<file path="config.mk">
export PLATFORM = ihp-sg13g2
export DESIGN_NAME = tm1638_frame_sched
export DESIGN_NICKNAME = d
export VERILOG_FILES = /design/src/rtl/tm1638_frame_sched.sv
export SDC_FILE = /design/constraint.sdc
export NUM_CORES = 1
export LEC_CHECK = 0
export BUFFER_PORTS_ARGS = -buffer_cell sg13g2_buf_2
export CAP_MARGIN = 20
export CORE_ASPECT_RATIO = 1.2
export CORE_MARGIN = 22
export CORE_UTILIZATION = 42
export CTS_CLUSTER_DIAMETER = 40
export DETAILED_ROUTE_END_ITERATION = 8
export PLACE_DENSITY = 0.66
export REMOVE_ABC_BUFFERS = 1
export SLEW_MARGIN = 20
export SYNTH_ARGS = -nofsm -noshare
export SYNTH_HDL_FRONTEND = slang
export SYNTH_SLANG_ARGS = --single-unit
</file>
<file path="constraint.sdc">
create_clock -name clk_50M -period 2.1 [get_ports clk_50M]
set_input_delay 0.105 -clock clk_50M [delete_from_list [all_inputs] [get_ports clk_50M]]
set_output_delay 0.105 -clock clk_50M [all_outputs]
set_load 0.01 [all_outputs]
</file>
<file path="src/rtl/tm1638_frame_sched.sv">
// tm1638_frame_sched: snapshots six BCD digits and sequences one TM1638 frame (0x40 | 0xC0 + 16 data | ctrl).
// Latency: a frame starts the cycle after its trigger; stb falls one cycle before the first byte of each group.
// Backpressure: each byte is held on tx_valid/tx_data until tx_ready; stb rises only once tx_ready returns high.
// Option: define TM1638_BRIGHT_CFG_EN to add brightness/disp_on ports that build the display-control byte.
module tm1638_frame_sched #(
    parameter int GAP_CYCLES     = 50,
    parameter int REFRESH_CYCLES = 5_000_000,
    parameter int BRIGHT         = 7
) (
    input  logic       clk_50M,
    input  logic       reset,
    input  logic       frame_req,
    input  logic [3:0] hour_chuc,
    input  logic [3:0] hour_dv,
    input  logic [3:0] min_chuc,
    input  logic [3:0] min_dv,
    input  logic [3:0] sec_chuc,
    input  logic [3:0] sec_dv,
    input  logic       colon,
`ifdef TM1638_BRIGHT_CFG_EN
    input  logic [2:0] brightness,
    input  logic       disp_on,
`endif
    output logic [7:0] tx_data,
    output logic       tx_valid,
    input  logic       tx_ready,
    output logic       stb,
    output logic       frame_busy,
    output logic       frame_done
);

    typedef enum logic [2:0] {IDLE, CMD, GAP1, ADDR, DATA, GAP2, CTRL, DONE} state_t;
    // Per-group phases: stb low with no byte yet, byte(s) on the bus, waiting for the shifter to drain
    typedef enum logic [1:0] {PH_LEAD, PH_SEND, PH_DRAIN} phase_t;

    localparam logic [15:0] GAP_LAST     = 16'(GAP_CYCLES - 1);
    localparam logic [31:0] REFRESH_LAST = 32'(REFRESH_CYCLES - 1);
    localparam logic [7:0]  CTRL_CONST   = 8'h88 | {5'd0, BRIGHT[2:0]};

    state_t            state_q;
    phase_t            ph_q;
    logic              stb_q, tx_valid_q, busy_q, done_q, pend_q;
    logic [7:0]        tx_data_q, ctrl_q;
    logic [3:0]        idx_q;
    logic [15:0]       gap_q;
    logic [31:0]       refresh_q;
    logic [5:0][3:0]   snap_q;
    logic              colon_q;

    logic              refresh_hit_d, trig_d;
    logic [31:0]       refresh_d;
    logic [3:0]        byte_sel_d;
    logic [7:0]        data_byte_d, lead_byte_d, ctrl_d;

    function automatic logic [7:0] seg7(input logic [3:0] d);
        case (d)
            4'd0:    seg7 = 8'h3F;
            4'd1:    seg7 = 8'h06;
            4'd2:    seg7 = 8'h5B;
            4'd3:    seg7 = 8'h4F;
            4'd4:    seg7 = 8'h66;
            4'd5:    seg7 = 8'h6D;
            4'd6:    seg7 = 8'h7D;
            4'd7:    seg7 = 8'h07;
            4'd8:    seg7 = 8'h7F;
            4'd9:    seg7 = 8'h6F;
            default: seg7 = 8'h00;
        endcase
    endfunction

`ifdef TM1638_BRIGHT_CFG_EN
    assign ctrl_d = {4'h8, disp_on, brightness};
`else
    assign ctrl_d = CTRL_CONST;
`endif

    // Trigger sources, the next data byte of the frame and the first byte of each group
    always_comb begin
        refresh_hit_d = 1'b0;
        if (REFRESH_CYCLES != 0 && refresh_q == REFRESH_LAST) begin
            refresh_hit_d = 1'b1;
        end
        refresh_d = (REFRESH_CYCLES == 0 || refresh_hit_d) ? 32'd0 : refresh_q + 32'd1;
        trig_d    = frame_req | refresh_hit_d;

        // ADDR hands over to data byte 0; DATA advances to the following byte
        byte_sel_d  = (state_q == ADDR) ? 4'd0 : idx_q + 4'd1;
        data_byte_d = 8'h00;
        if (!byte_sel_d[0] && byte_sel_d < 4'd12) begin
            data_byte_d = seg7(snap_q[byte_sel_d[3:1]]);
            if (colon_q && (byte_sel_d == 4'd2 || byte_sel_d == 4'd6)) begin
                data_byte_d[7] = 1'b1;
            end
        end

        case (state_q)
            CMD:     lead_byte_d = 8'h40;
            ADDR:    lead_byte_d = 8'hC0;
            default: lead_byte_d = ctrl_q;
        endcase
    end

    // Free-running auto-refresh counter
    always_ff @(posedge clk_50M or negedge reset) begin
        if (!reset) begin
            refresh_q <= '0;
        end else begin
            refresh_q <= refresh_d;
        end
    end

    // Frame sequencer with registered stb/tx/status outputs
    always_ff @(posedge clk_50M or negedge reset) begin
        if (!reset) begin
            state_q    <= IDLE;
            ph_q       <= PH_LEAD;
            stb_q      <= 1'b1;
            tx_valid_q <= 1'b0;
            tx_data_q  <= 8'h00;
            busy_q     <= 1'b0;
            done_q     <= 1'b0;
            pend_q     <= 1'b0;
            idx_q      <= '0;
            gap_q      <= '0;
            snap_q     <= '0;
            colon_q    <= 1'b0;
            ctrl_q     <= 8'h00;
        end else begin
            done_q <= 1'b0;
            // Triggers during a frame collapse into one pending request
            if (busy_q && trig_d) begin
                pend_q <= 1'b1;
            end
            case (state_q)
                IDLE, DONE: begin
                    if (trig_d || pend_q) begin
                        snap_q  <= {sec_dv, sec_chuc, min_dv, min_chuc, hour_dv, hour_chuc};
                        colon_q <= colon;
                        ctrl_q  <= ctrl_d;
                        pend_q  <= 1'b0;
                        busy_q  <= 1'b1;
                        stb_q   <= 1'b0;
                        ph_q    <= PH_LEAD;
                        state_q <= CMD;
                    end else begin
                        state_q <= IDLE;
                    end
                end
                CMD, ADDR, DATA, CTRL: begin
                    case (ph_q)
                        PH_LEAD: begin
                            tx_valid_q <= 1'b1;
                            tx_data_q  <= lead_byte_d;
                            ph_q       <= PH_SEND;
                        end
                        PH_SEND: begin
                            if (tx_ready) begin
                                if (state_q == ADDR) begin
                                    state_q   <= DATA;
                                    idx_q     <= 4'd0;
                                    tx_data_q <= data_byte_d;
                                end else if (state_q == DATA && idx_q != 4'd15) begin
                                    idx_q     <= idx_q + 4'd1;
                                    tx_data_q <= data_byte_d;
                                end else begin
                                    tx_valid_q <= 1'b0;
                                    ph_q       <= PH_DRAIN;
                                end
                            end
                        end
                        default: begin
                            // Shifter idle again: close the group
                            if (tx_ready) begin
                                stb_q <= 1'b1;
                                gap_q <= '0;
                                ph_q  <= PH_LEAD;
                                case (state_q)
                                    CMD:     state_q <= GAP1;
                                    DATA:    state_q <= GAP2;
                                    default: begin
                                        state_q <= DONE;
                                        busy_q  <= 1'b0;
                                        done_q  <= 1'b1;
                                    end
                                endcase
                            end
                        end
                    endcase
                end
                GAP1, GAP2: begin
                    if (gap_q == GAP_LAST) begin
                        stb_q   <= 1'b0;
                        ph_q    <= PH_LEAD;
                        state_q <= (state_q == GAP1) ? ADDR : CTRL;
                    end else begin
                        gap_q <= gap_q + 16'd1;
                    end
                end
                default: state_q <= IDLE;
            endcase
        end
    end

    assign tx_data    = tx_data_q;
    assign tx_valid   = tx_valid_q;
    assign stb        = stb_q;
    assign frame_busy = busy_q;
    assign frame_done = done_q;

endmodule
</file>
==> results by group, run 1 <==
Status
  • Status: finished with violations
  • Failing checks: max-fanout violations

CTS
  • Post-CTS Setup Inserts: 0
  • CTS Hold Bufs: 20
  • Reg clk slew, reported paths: ~30 ps
  • CTS root buf: buf_8
  • Clock sinks: 96
  • CTS resizes: 0
  • CTS tree: done
  • CTS max path bufs: 2
  • Total CTS buffers: 17
  • Worst-Skew Late Latency: 290 ps
  • H-tree depth: 4

Worst setup path
  • Crit end category: register
  • Critical Path Fanout Max: 4
  • Crit path cell chain: and4_1, nand4_1, nor4_2, nand4_1, nor4_2, and4_2, nand3_1, xnor2_1
  • CP top delay family: simple AND/OR/NAND/NOR gates
  • Worst Setup Path Type: register to register
  • CP max-delay cell: nand4_1
  • Number of buffer and inverter stages on the critical path: 0
  • Crit start category: register
  • Worst path max stage delay: around 250 ps
  • CP Data Required Time: ~2300 ps
  • Worst Path Arrival: 2030 ps

STA
  • Worst Skew: a little over 4 ps
  • Relative slew slack: a little over four fifths
  • Final Cycle Share: 88.3%
  • Pins over their fanout limit: 1
  • Fin Hold WS: between 10 and 15 ps
  • Final hold violations: 0
  • Least-Margin Pin Slew: between 400 and 500 ps
  • F_max: approximately 0.54 GHz
  • Final setup margin: between 200 and 250 ps
  • Final Critical Period: 1850 ps
  • RSZ-0062 raised after global routing: false
  • Final Setup Violations: 0
  • Slew Limit Fails: 0

Synthesis
  • Largest cells by area after synthesis: dfrbpq_1 51%, mux2_1 5.1%, xnor2_1 4.4%, nand2_1 3.8%, nor2_1 3.8%
  • Warnings from Yosys: 1
  • Area leader, netlist: dfrbpq_1
  • Synth cell types: 30
  • #FFs+latches synth: between 90 and 100
  • Syn avg cell area: about 17 um^2
  • Synth top area share: 50.8%
  • Most common library cells after synthesis: 96 x dfrbpq_1, 48 x nand2_1, 48 x nor2_1
  • Synthesized area: 0.00926 mm^2
  • Primary FF master, synth: dfrbpq_1
  • Seq/Total Area, Yosys: between 50% and 60%
  • Top-count cell post-synth: dfrbpq_1
  • Mapped Cells: about 540

Drt
  • Metal3 WL post-DR: approximately 6.5 mm
  • Metal2 WL: between 9 and 10 mm
  • Wire length per cell: between 20 and 30 um
  • Drt drc: 0
  • Initial drt markers: ~250
  • DR pass1 iterations: 4
  • Routed vias/inst: 6.45
  • WL Metal4: 478 um
  • Final wirelength: about 16 mm
  • Final ANT Viol Nets: 0
  • Via count: roughly 4,100

Floorplan
  • Rows: between 40 and 50
  • # Taps: 0
  • Horiz. Die Dim: around 180 um
  • Die span in y: slightly above 200 um
  • Initial Utilization: between 40% and 50%
  • Ports: 41
  • Core Region: about 0.021 mm^2
  • Die area: 0.0371 mm^2

Power and ir drop
  • Power per cell area: between 700 and 800 mW/mm^2
  • Static leakage: ~740 nW
  • VDD IR-drop max: ~13,000 uV

Global route
  • GRT Total Usage: under 10%
  • Antenna violations before repair: 0
  • Largest net degree at the start of global routing: 17
  • Number of global-route vias before repair: approximately 4,200
  • Overflow after GRT: 0
  • First-pass GRT wire length: ~26 mm

Placement
  • DP Worst Slack: 256 ps
  • Port buffer count: 40
  • GPL Wtd Cong: 0.495
  • Post-detail-place hpwl: approximately 12 mm

Final layout
  • Nets: 664
  • Share of cells above drive strength 1: 10.4%
  • Fillers: 1,183
  • Area Growth Syn to Fin: 16.6%
  • # diodes: 0

Min path
  • Type of the worst min-delay path: input port to register

Run
  • Max_cap viols: 0
[flip-flops by register name, indices dropped and copies added, names as in the netlist]
name	flops
ctrl_q	1
stb	1
ph_q	2
frame_busy	1
state_q	3
frame_done	1
tx_valid	1
colon_q	1
gap_q	16
snap_q	24
idx_q	4
tx_data	8
refresh_q	32
pend_q	1
[final timing paths]
| kind | startpoint | end | slack, ps | cells after the start |
|---|---|---|---|---|
| max | refresh_q[1]$_DFF_PN0_ | refresh_q[31]$_DFF_PN0_ | 250 | 8 |
| min | sec_chuc[3] | snap_q[19]$_DFFE_PN0P_ | 10 | 2 |
| max reg2reg | refresh_q[1]$_DFF_PN0_ | refresh_q[31]$_DFF_PN0_ | 250 | 8 |
| min reg2reg | refresh_q[3]$_DFF_PN0_ | refresh_q[3]$_DFF_PN0_ | 280 | 1 |
| max in group asynchronous | reset | refresh_q[28]$_DFF_PN0_ | 1400 | 4 |
| min in group asynchronous | reset | tx_data[6]$_DFFE_PN0P_ | 70 | 1 |
[area by class of cell]
class	count	area, um^2	share of cell area, %
Sequential cell	96	4700	43.6
Multi-Input combinational cell	391	4150	38.5
Timing Repair Buffer	105	1060	9.80
Clock buffer	17	749	6.94
Inverter	24	131	1.21
[cells in the final DEF, fill, tap and decap left out, types with 3 or more instances in the layout]
cell	n
dfrbpq_1	96
nand2_1	48
nor2_1	48
buf_2	44
nand3_1	38
buf_1	38
o21ai_1	35
xnor2_1	28
mux2_1	26
a21oi_1	25
inv_1	24
dlygate4sd3_1	22
xor2_1	19
a21o_1	17
buf_16	16
nor3_1	13
and2_1	12
and3_1	11
nand4_1	11
a22oi_1	11
nor4_1	10
nor2b_1	8
nand2b_1	6
a221oi_1	6
and4_1	4
or3_1	3
or4_1	3
or2_1	3
[routing by layer]
metal	share of wire (%)	track usage (%)
Metal3	40	8.97
Metal2	57	16.4
Metal5	0	0
Metal4	3.0	0
[metrics by stage]
stage	total power [mW]	utilization (%)	std cells	setup TNS (ps)	cell area, um^2
after floorplan	5.31	-	511	-4390	8990
after detailed placement	6.05	45.1	594	0	9690
after global placement	5.98	45.1	594	0	9690
after global routing	8.20	50.2	633	0	10800
final	7.74	50.2	633	0	10800
after CTS	7.76	50.1	631	0	10800
[logic make-up after synthesis]
group	count (synthesis)	synth area share [%]
AND/OR/NAND/NOR	224	22.0
AO/OA/AOI/OAI	94	10.4
multiplexers	26	5.10
XOR/XNOR	47	7.37
buffers and inverters	56	4.33
flip-flops	96	50.8
[report_power, final]
part           total (mW)  internal, mW  switching, mW
clock                1.66          1.14          0.519
sequential           3.51          3.24          0.265
combinational        2.57          1.11           1.46
Note: power is estimated with default switching activity, not from simulation.
==> run 2, diff against run 1 <==
--- a/config.mk
+++ b/config.mk
@@ -14,6 +14,7 @@
 export DETAILED_ROUTE_END_ITERATION = 8
 export PLACE_DENSITY = 0.66
 export REMOVE_ABC_BUFFERS = 1
+export SETUP_SLACK_MARGIN = 0.5
 export SLEW_MARGIN = 20
 export SYNTH_ARGS = -nofsm -noshare
 export SYNTH_HDL_FRONTEND = slang
==> results by group, run 2 (synthesized netlist as in run 1, its figures left out) <==
Drt
  • Via count: 4,340 (was 4,081)
  • Final wirelength: 17.1 mm (was 16.0 mm)
  • Final ANT Viol Nets: 0 (unchanged)
  • DR pass1 iterations: 4 (unchanged)
  • Wire length per cell: 25.0 um (was 25.3 um)
  • Initial drt markers: 225 (was 252)
  • Drt drc: 0 (unchanged)
  • Routed vias/inst: 6.34 (was 6.45)

Placement
  • Port buffer count: 40 (unchanged)
  • GPL Wtd Cong: 0.495 (unchanged)
  • Post-detail-place hpwl: 12.4 mm (unchanged)
  • DP Worst Slack: 256 ps (unchanged)

Final layout
  • Max FFs per register: 32 (unchanged)
  • Final Util: 53.3% (was 50.2%)
  • Commonest non-fill, non-tap cell in the layout: dfrbpq_1 (unchanged)
  • Top Registers: refresh_q: 32 flops, snap_q: 24 flops, gap_q: 16 flops (unchanged)
  • Most flop-heavy register: refresh_q (unchanged)
  • Nets: 716 (was 664)
  • Area Growth Syn to Fin: 23.8% (was 16.6%)
  • Share of cells above drive strength 1: 18.5% (was 10.4%)
  • Area of the multi-input gates: 0.00433 mm^2 (was 0.00415 mm^2)
  • # diodes: 0 (unchanged)
  • FF+latch area: 0.00472 mm^2 (was 0.00470 mm^2)
  • Commonest cells after routing, fill and taps aside: 88 x dfrbpq_1, 72 x buf_1, 54 x buf_2 (was 96 x dfrbpq_1, 48 x nand2_1, 48 x nor2_1)
  • Fillers: 1,136 (was 1,183)

Worst setup path
  • CP max-delay cell: dfrbpq_2 (was nand4_1)
  • Critical Path Fanout Max: 2 (was 4)
  • Worst Setup Path Type: register to register (unchanged)
  • R2R cell count: 15 (was 8)
  • Reg2reg start: refresh_q[1]$_DFF_PN0_ (unchanged)
  • CP Data Required Time: 2270 ps (about the same)
  • Crit end category: register (unchanged)
  • Worst Path Arrival: 1790 ps (was 2030 ps)
  • Worst path max stage delay: 180 ps (was 250 ps)
  • Crit path cell chain: and4_1, nand4_1, buf_2, buf_1, buf_1, buf_1, buf_1, buf_1, buf_1, buf_2, buf_1, buf_2, nor3_2, xnor2_1, nor2_1 (was and4_1, nand4_1, nor4_2, nand4_1, nor4_2, and4_2, nand3_1, xnor2_1)
  • Crit start category: register (unchanged)
  • Worst r2r dst: refresh_q[11]$_DFF_PN0_ (was refresh_q[31]$_DFF_PN0_)
  • Cell mode on critical path: buf_1
  • Flop2flop setup slack: 480 ps (was 250 ps)
  • Start point of the critical path: refresh_q[1]$_DFF_PN0_ (unchanged)
  • Critical Path End: refresh_q[11]$_DFF_PN0_ (was refresh_q[31]$_DFF_PN0_)

STA
  • Least-Margin Pin Slew: 411 ps (was 413 ps)
  • Final setup margin: 480 ps (was 246 ps)
  • Slew Limit Fails: 0 (unchanged)
  • Final Critical Period: 1620 ps (was 1850 ps)
  • Relative slew slack: 83.6% (was 83.5%)
  • TNS Setup: 0 ps (unchanged)
  • F_max: 0.617 GHz (was 0.539 GHz)
  • Final hold violations: 0 (unchanged)
  • RSZ-0062 raised after global routing: true (was false)
  • Pins over their fanout limit: 1 (unchanged)
  • Final Cycle Share: 77.1% (was 88.3%)
  • Worst Skew: 3.09 ps (was 4.05 ps)
  • Final Setup Violations: 0 (unchanged)

Power and ir drop
  • Static leakage: 712 nW (was 744 nW)
  • Power per cell area: 722 mW/mm^2 (was 717 mW/mm^2)
  • VDD IR-drop max: 16,000 uV (was 12,800 uV)

Min path
  • Type of the worst min-delay path: input port to register (unchanged)

Global route
  • First-pass GRT wire length: 27.1 mm (was 26.3 mm)
  • GRT Total Usage: 6.33% (was 6.14%)
  • Number of global-route vias before repair: 4,285 (was 4,171)
  • Overflow after GRT: 0 (unchanged)
  • Largest net degree at the start of global routing: 17 (unchanged)
  • Antenna violations before repair: 0 (unchanged)

Status
  • Failing checks: max-fanout violations (unchanged)
  • Status: finished with violations (unchanged)

CTS
  • Reg clk slew, reported paths: 30 ps (about the same)
  • Total CTS buffers: 17 (unchanged)
  • CTS max path bufs: 2 (unchanged)
  • Clock sinks: 96 (unchanged)
  • Worst-Skew Late Latency: 290 ps (about the same)
  • CTS root buf: buf_8 (unchanged)
  • CTS tree: done (unchanged)
  • H-tree depth: 4 (unchanged)

Floorplan
  • Initial Utilization: 43.1% (unchanged)
  • # Taps: 0 (unchanged)
  • Rows: 42 (unchanged)
  • Horiz. Die Dim: 180 um (unchanged)
  • Ports: 41 (unchanged)
  • Die span in y: 207 um (unchanged)
  • Core Region: 0.0215 mm^2 (unchanged)
  • Die area: 0.0371 mm^2 (unchanged)

Run
  • Max_cap viols: 0 (unchanged)
run 2: final cells by class:
type | instances | share of cell area (%)
inverters | 24 | 1.14
multi-input cells | 391 | 37.7
clock buffers | 17 | 6.54
flip-flops and latches | 96 | 41.2
repair buffers | 157 | 13.4
run 2: stage by stage:
step                std cells  instance area, um^2  total power, mW  hold WS (ps)
CTS                       651                11000             7.85          1.21
global route              685                11500             8.74          4.69
detailed placement        594                 9690             6.05           271
floorplan                 511                 8990             5.31           201
global placement          594                 9690             5.98           270
finish                    685                11500             8.28          13.3
run 2: repair_timing:
action                                  CTS  global route
endpoints found under the setup margin   45            54
hold buffers                             20             2
setup buffers                            20            32
endpoints found under the hold margin    20             2
pin swaps                                16            35
resized for setup                        24            38
run 2: layer usage:
metal / vias up / wire [um] / GRT usage [%]
Metal1: 2251 / - / -
Metal2: 1968 / 9700 / 17.1
Metal3: 121 / 6670 / 9.07
Metal4: 0 / 745 / 0
Metal5: - / 0 / 0
run 2: power breakdown:
group	internal, mW	total (mW)	switching (mW)
combinational	1.45	3.10	1.65
sequential	3.25	3.52	0.269
clock	1.14	1.66	0.523
total	5.84	8.28	2.44
run 2: critical path: cells and delay by family (launching register included):
kind                   cells  cell delay, ps
flip-flops                 1             180
buffers and inverters     10             750
AND/OR/NAND/NOR            4             460
XOR/XNOR                   1             110
run 2: how the worst min path moves through the flow:
stage,startpoint,end,slack [ps],depth (start not counted)
6_report,sec_chuc[3],snap_q[19]$_DFFE_PN0P_,10,2
5_1_grt,min_chuc[1],snap_q[9]$_DFFE_PN0P_,5,2
4_1_cts,sec_chuc[3],snap_q[19]$_DFFE_PN0P_,1,2
3_5_place_dp,min_chuc[3],snap_q[11]$_DFFE_PN0P_,270,3
3_3_place_gp,min_chuc[3],snap_q[11]$_DFFE_PN0P_,270,3
2_1_floorplan,reset,colon_q$_DFFE_PN0P_,200,0
==> run 3, diff against run 2 <==
--- a/config.mk
+++ b/config.mk
@@ -12,7 +12,7 @@
 export CORE_UTILIZATION = 42
 export CTS_CLUSTER_DIAMETER = 40
 export DETAILED_ROUTE_END_ITERATION = 8
-export PLACE_DENSITY = 0.66
+export PLACE_DENSITY = 0.68
 export REMOVE_ABC_BUFFERS = 1
 export SETUP_SLACK_MARGIN = 0.5
 export SLEW_MARGIN = 20
==> constraint.sdc (replaced) <==
create_clock -name clk_50M -period 1.4 [get_ports clk_50M]
set_input_delay 0.07 -clock clk_50M [delete_from_list [all_inputs] [get_ports clk_50M]]
set_output_delay 0.07 -clock clk_50M [all_outputs]
set_load 0.01 [all_outputs]
==> results by group, run 3 (synthesized netlist as in run 1, its figures left out) <==
Drt
  • DR pass1 iterations: 5 (was 4)
  • Final ANT Viol Nets: 0 (unchanged)
  • Metal2 WL: 12.2 mm (was 9.70 mm)
  • Initial drt markers: 292 (was 225)
  • Via count: 5,106 (was 4,340)
  • Metal3 WL post-DR: 7.26 mm (was 6.67 mm)
  • WL Metal4: 1.19 mm (was 745 um)
  • Wire length per cell: 24.9 um (was 25.0 um)
  • Final wirelength: 20.6 mm (was 17.1 mm)
  • Routed vias/inst: 6.15 (was 6.34)
  • Drt drc: 0 (unchanged)

CTS
  • CTS max path bufs: 2 (unchanged)
  • Reg clk slew, reported paths: 30 ps (about the same)
  • H-tree depth: 4 (unchanged)
  • Clock sinks: 96 (unchanged)
  • Worst-Skew Late Latency: 300 ps (was 290 ps)
  • CTS root buf: buf_8 (unchanged)
  • CTS tree: done (unchanged)
  • Total CTS buffers: 17 (unchanged)

Placement
  • Post-detail-place hpwl: 13.9 mm (was 12.4 mm)
  • GPL Wtd Cong: 0.496 (was 0.495)
  • DP Area: 0.0106 mm^2 (was 0.00969 mm^2)
  • Port buffer count: 40 (unchanged)
  • Placed cells: 714 (was 594)
  • DP Worst Slack: -219 ps (was 256 ps)

Floorplan
  • # Taps: 0 (unchanged)
  • Horiz. Die Dim: 180 um (unchanged)
  • Core Region: 0.0215 mm^2 (unchanged)
  • Ports: 41 (unchanged)
  • Initial Utilization: 43.1% (unchanged)
  • Rows: 42 (unchanged)
  • Die span in y: 207 um (unchanged)
  • Die area: 0.0371 mm^2 (unchanged)

Global route
  • Number of global-route vias before repair: 4,794 (was 4,285)
  • Overflow after GRT: 0 (unchanged)
  • First-pass GRT wire length: 31.2 mm (was 27.1 mm)
  • GR Util Metal3: 9.45% (was 9.07%)
  • Gr busiest metal: Metal2 (unchanged)
  • Largest net degree at the start of global routing: 17 (unchanged)
  • GRT Total Usage: 7.40% (was 6.33%)
  • Metal2 Use GR: 21.4% (was 17.1%)
  • Metal4 usage: 0.122% (was 0%)
  • Antenna violations before repair: 0 (unchanged)

Worst setup path
  • CP Data Required Time: 1570 ps (was 2270 ps)
  • R2R cell count: 11 (was 15)
  • Crit start category: register (unchanged)
  • Critical Path Fanout Max: 8 (was 2)
  • Worst Setup Path Type: register to register (unchanged)
  • Critical Path End: tx_data[1]$_DFFE_PN0P_ (was refresh_q[11]$_DFF_PN0_)
  • Worst r2r dst: tx_data[1]$_DFFE_PN0P_ (was refresh_q[11]$_DFF_PN0_)
  • Flop2flop setup slack: -200 ps (was 480 ps)
  • Reg2reg start: idx_q[1]$_DFFE_PN0P_ (was refresh_q[1]$_DFF_PN0_)
  • Start point of the critical path: idx_q[1]$_DFFE_PN0P_ (was refresh_q[1]$_DFF_PN0_)
  • Crit end category: register (unchanged)
  • Worst Path Arrival: 1770 ps (was 1790 ps)

STA
  • Fin Hold WS: 31.9 ps (was 13.3 ps)
  • Worst Skew: 3.49 ps (was 3.09 ps)
  • Final Cycle Share: 114% (was 77.1%)
  • Final Setup Violations: 57 (was 0)
  • Final setup margin: -198 ps (was 480 ps)
  • Final Critical Period: 1600 ps (was 1620 ps)
  • F_max: 0.626 GHz (was 0.617 GHz)
  • Slew Limit Fails: 0 (unchanged)
  • Final hold violations: 0 (unchanged)
  • RSZ-0062 raised after global routing: true (unchanged)
  • TNS Setup: -4200 ps (was 0 ps)
  • Pins over their fanout limit: 1 (unchanged)
  • Least-Margin Pin Slew: 245 ps (was 411 ps)
  • Relative slew slack: 90.2% (was 83.6%)

Power and ir drop
  • Final Power: 14.3 mW (was 8.28 mW)
  • Power per cell area: 1080 mW/mm^2 (was 722 mW/mm^2)
  • VDD IR-drop max: 26,800 uV (was 16,000 uV)
  • Static leakage: 634 nW (was 712 nW)

Min path
  • Type of the worst min-delay path: input port to async pin (was input port to register)

Final layout
  • Commonest non-fill, non-tap cell in the layout: buf_1 (was dfrbpq_1)
  • Max FFs per register: 32 (unchanged)
  • Final Cell Area: 0.0133 mm^2 (was 0.0115 mm^2)
  • Final Util: 61.8% (was 53.3%)
  • Non-filler instance count after layout: 830 (was 685)
  • # diodes: 0 (unchanged)
  • Most flop-heavy register: refresh_q (unchanged)
  • Area Growth Syn to Fin: 43.5% (was 23.8%)
  • Fillers: 1,031 (was 1,136)
  • Top Registers: refresh_q: 32 flops, snap_q: 24 flops, gap_q: 16 flops (unchanged)
  • Share of cells above drive strength 1: 25.9% (was 18.5%)
  • Nets: 861 (was 716)
  • Commonest cells after routing, fill and taps aside: 158 x buf_1, 85 x buf_2, 83 x dfrbpq_1 (was 88 x dfrbpq_1, 72 x buf_1, 54 x buf_2)

Run
  • Max_cap viols: 0 (unchanged)

Status
  • Failing checks: max-fanout violations, negative setup slack (was max-fanout violations)
  • Status: finished with violations (unchanged)
==> run 3: cell count changes in the layout (fill, tap and decap cells not counted), moves of 5 or more <==
cell      change
buf_1        +86
dfrbpq_2      +5
nor2_2        +6
nor2_1        -6
nand2_1      -12
dfrbpq_1      -5
nand2_2      +12
buf_8        +21
buf_2        +31
buf_16        +5
==> run 3: routing by layer <==
metal,vias to the layer above,part of all wire (%)
Metal5,-,0
Metal4,0,5.7
Metal3,231,35
Metal2,2329,59
Metal1,2546,-
==> run 3: worst min path at each step <==
stage / slack [ps] / endpoint / depth (start not counted)
after detailed placement: 240 / snap_q[3]$_DFFE_PN0P_ / 3
after CTS: 20 / snap_q[0]$_DFFE_PN0P_ / 1
final: 30 / snap_q[0]$_DFFE_PN0P_ / 1
after global routing: 20 / snap_q[0]$_DFFE_PN0P_ / 1
after floorplan: 170 / colon_q$_DFFE_PN0P_ / 0
after global placement: 230 / snap_q[11]$_DFFE_PN0P_ / 3
==> run 3: layout make-up <==
type / instances / area (um^2) / share of cell area, %
flip-flops and latches: 96 / 4730 / 35.6
inverters: 24 / 156 / 1.17
clock buffers: 17 / 749 / 5.64
multi-input cells: 391 / 4450 / 33.5
repair buffers: 302 / 3200 / 24.1
==> run 3: where the power goes <==
part | total, mW | switching [mW] | internal [mW]
Sequential | 5.26 | 0.382 | 4.88
Combinational | 6.54 | 3.04 | 3.50
Clock | 2.52 | 0.808 | 1.71
Total | 14.3 | 4.23 | 10.1
==> run 3: repair_timing <==
action,in CTS,in global routing
setup buffers,45,28
pin swaps,67,43
hold buffers,26,0
setup endpoints to repair,89,90
resized for setup,114,49
endpoints found under the hold margin,26,0
==> run 3: worst max-delay path, stage by stage (launching register included) <==
cell	delay, ps
dfrbpq_2	200
buf_2	90
and2_2	150
buf_2	110
nand3_1	100
a221oi_1	150
or4_1	180
and2_2	170
buf_8	90
o21ai_1	50
a21oi_1	100
o21ai_1	70
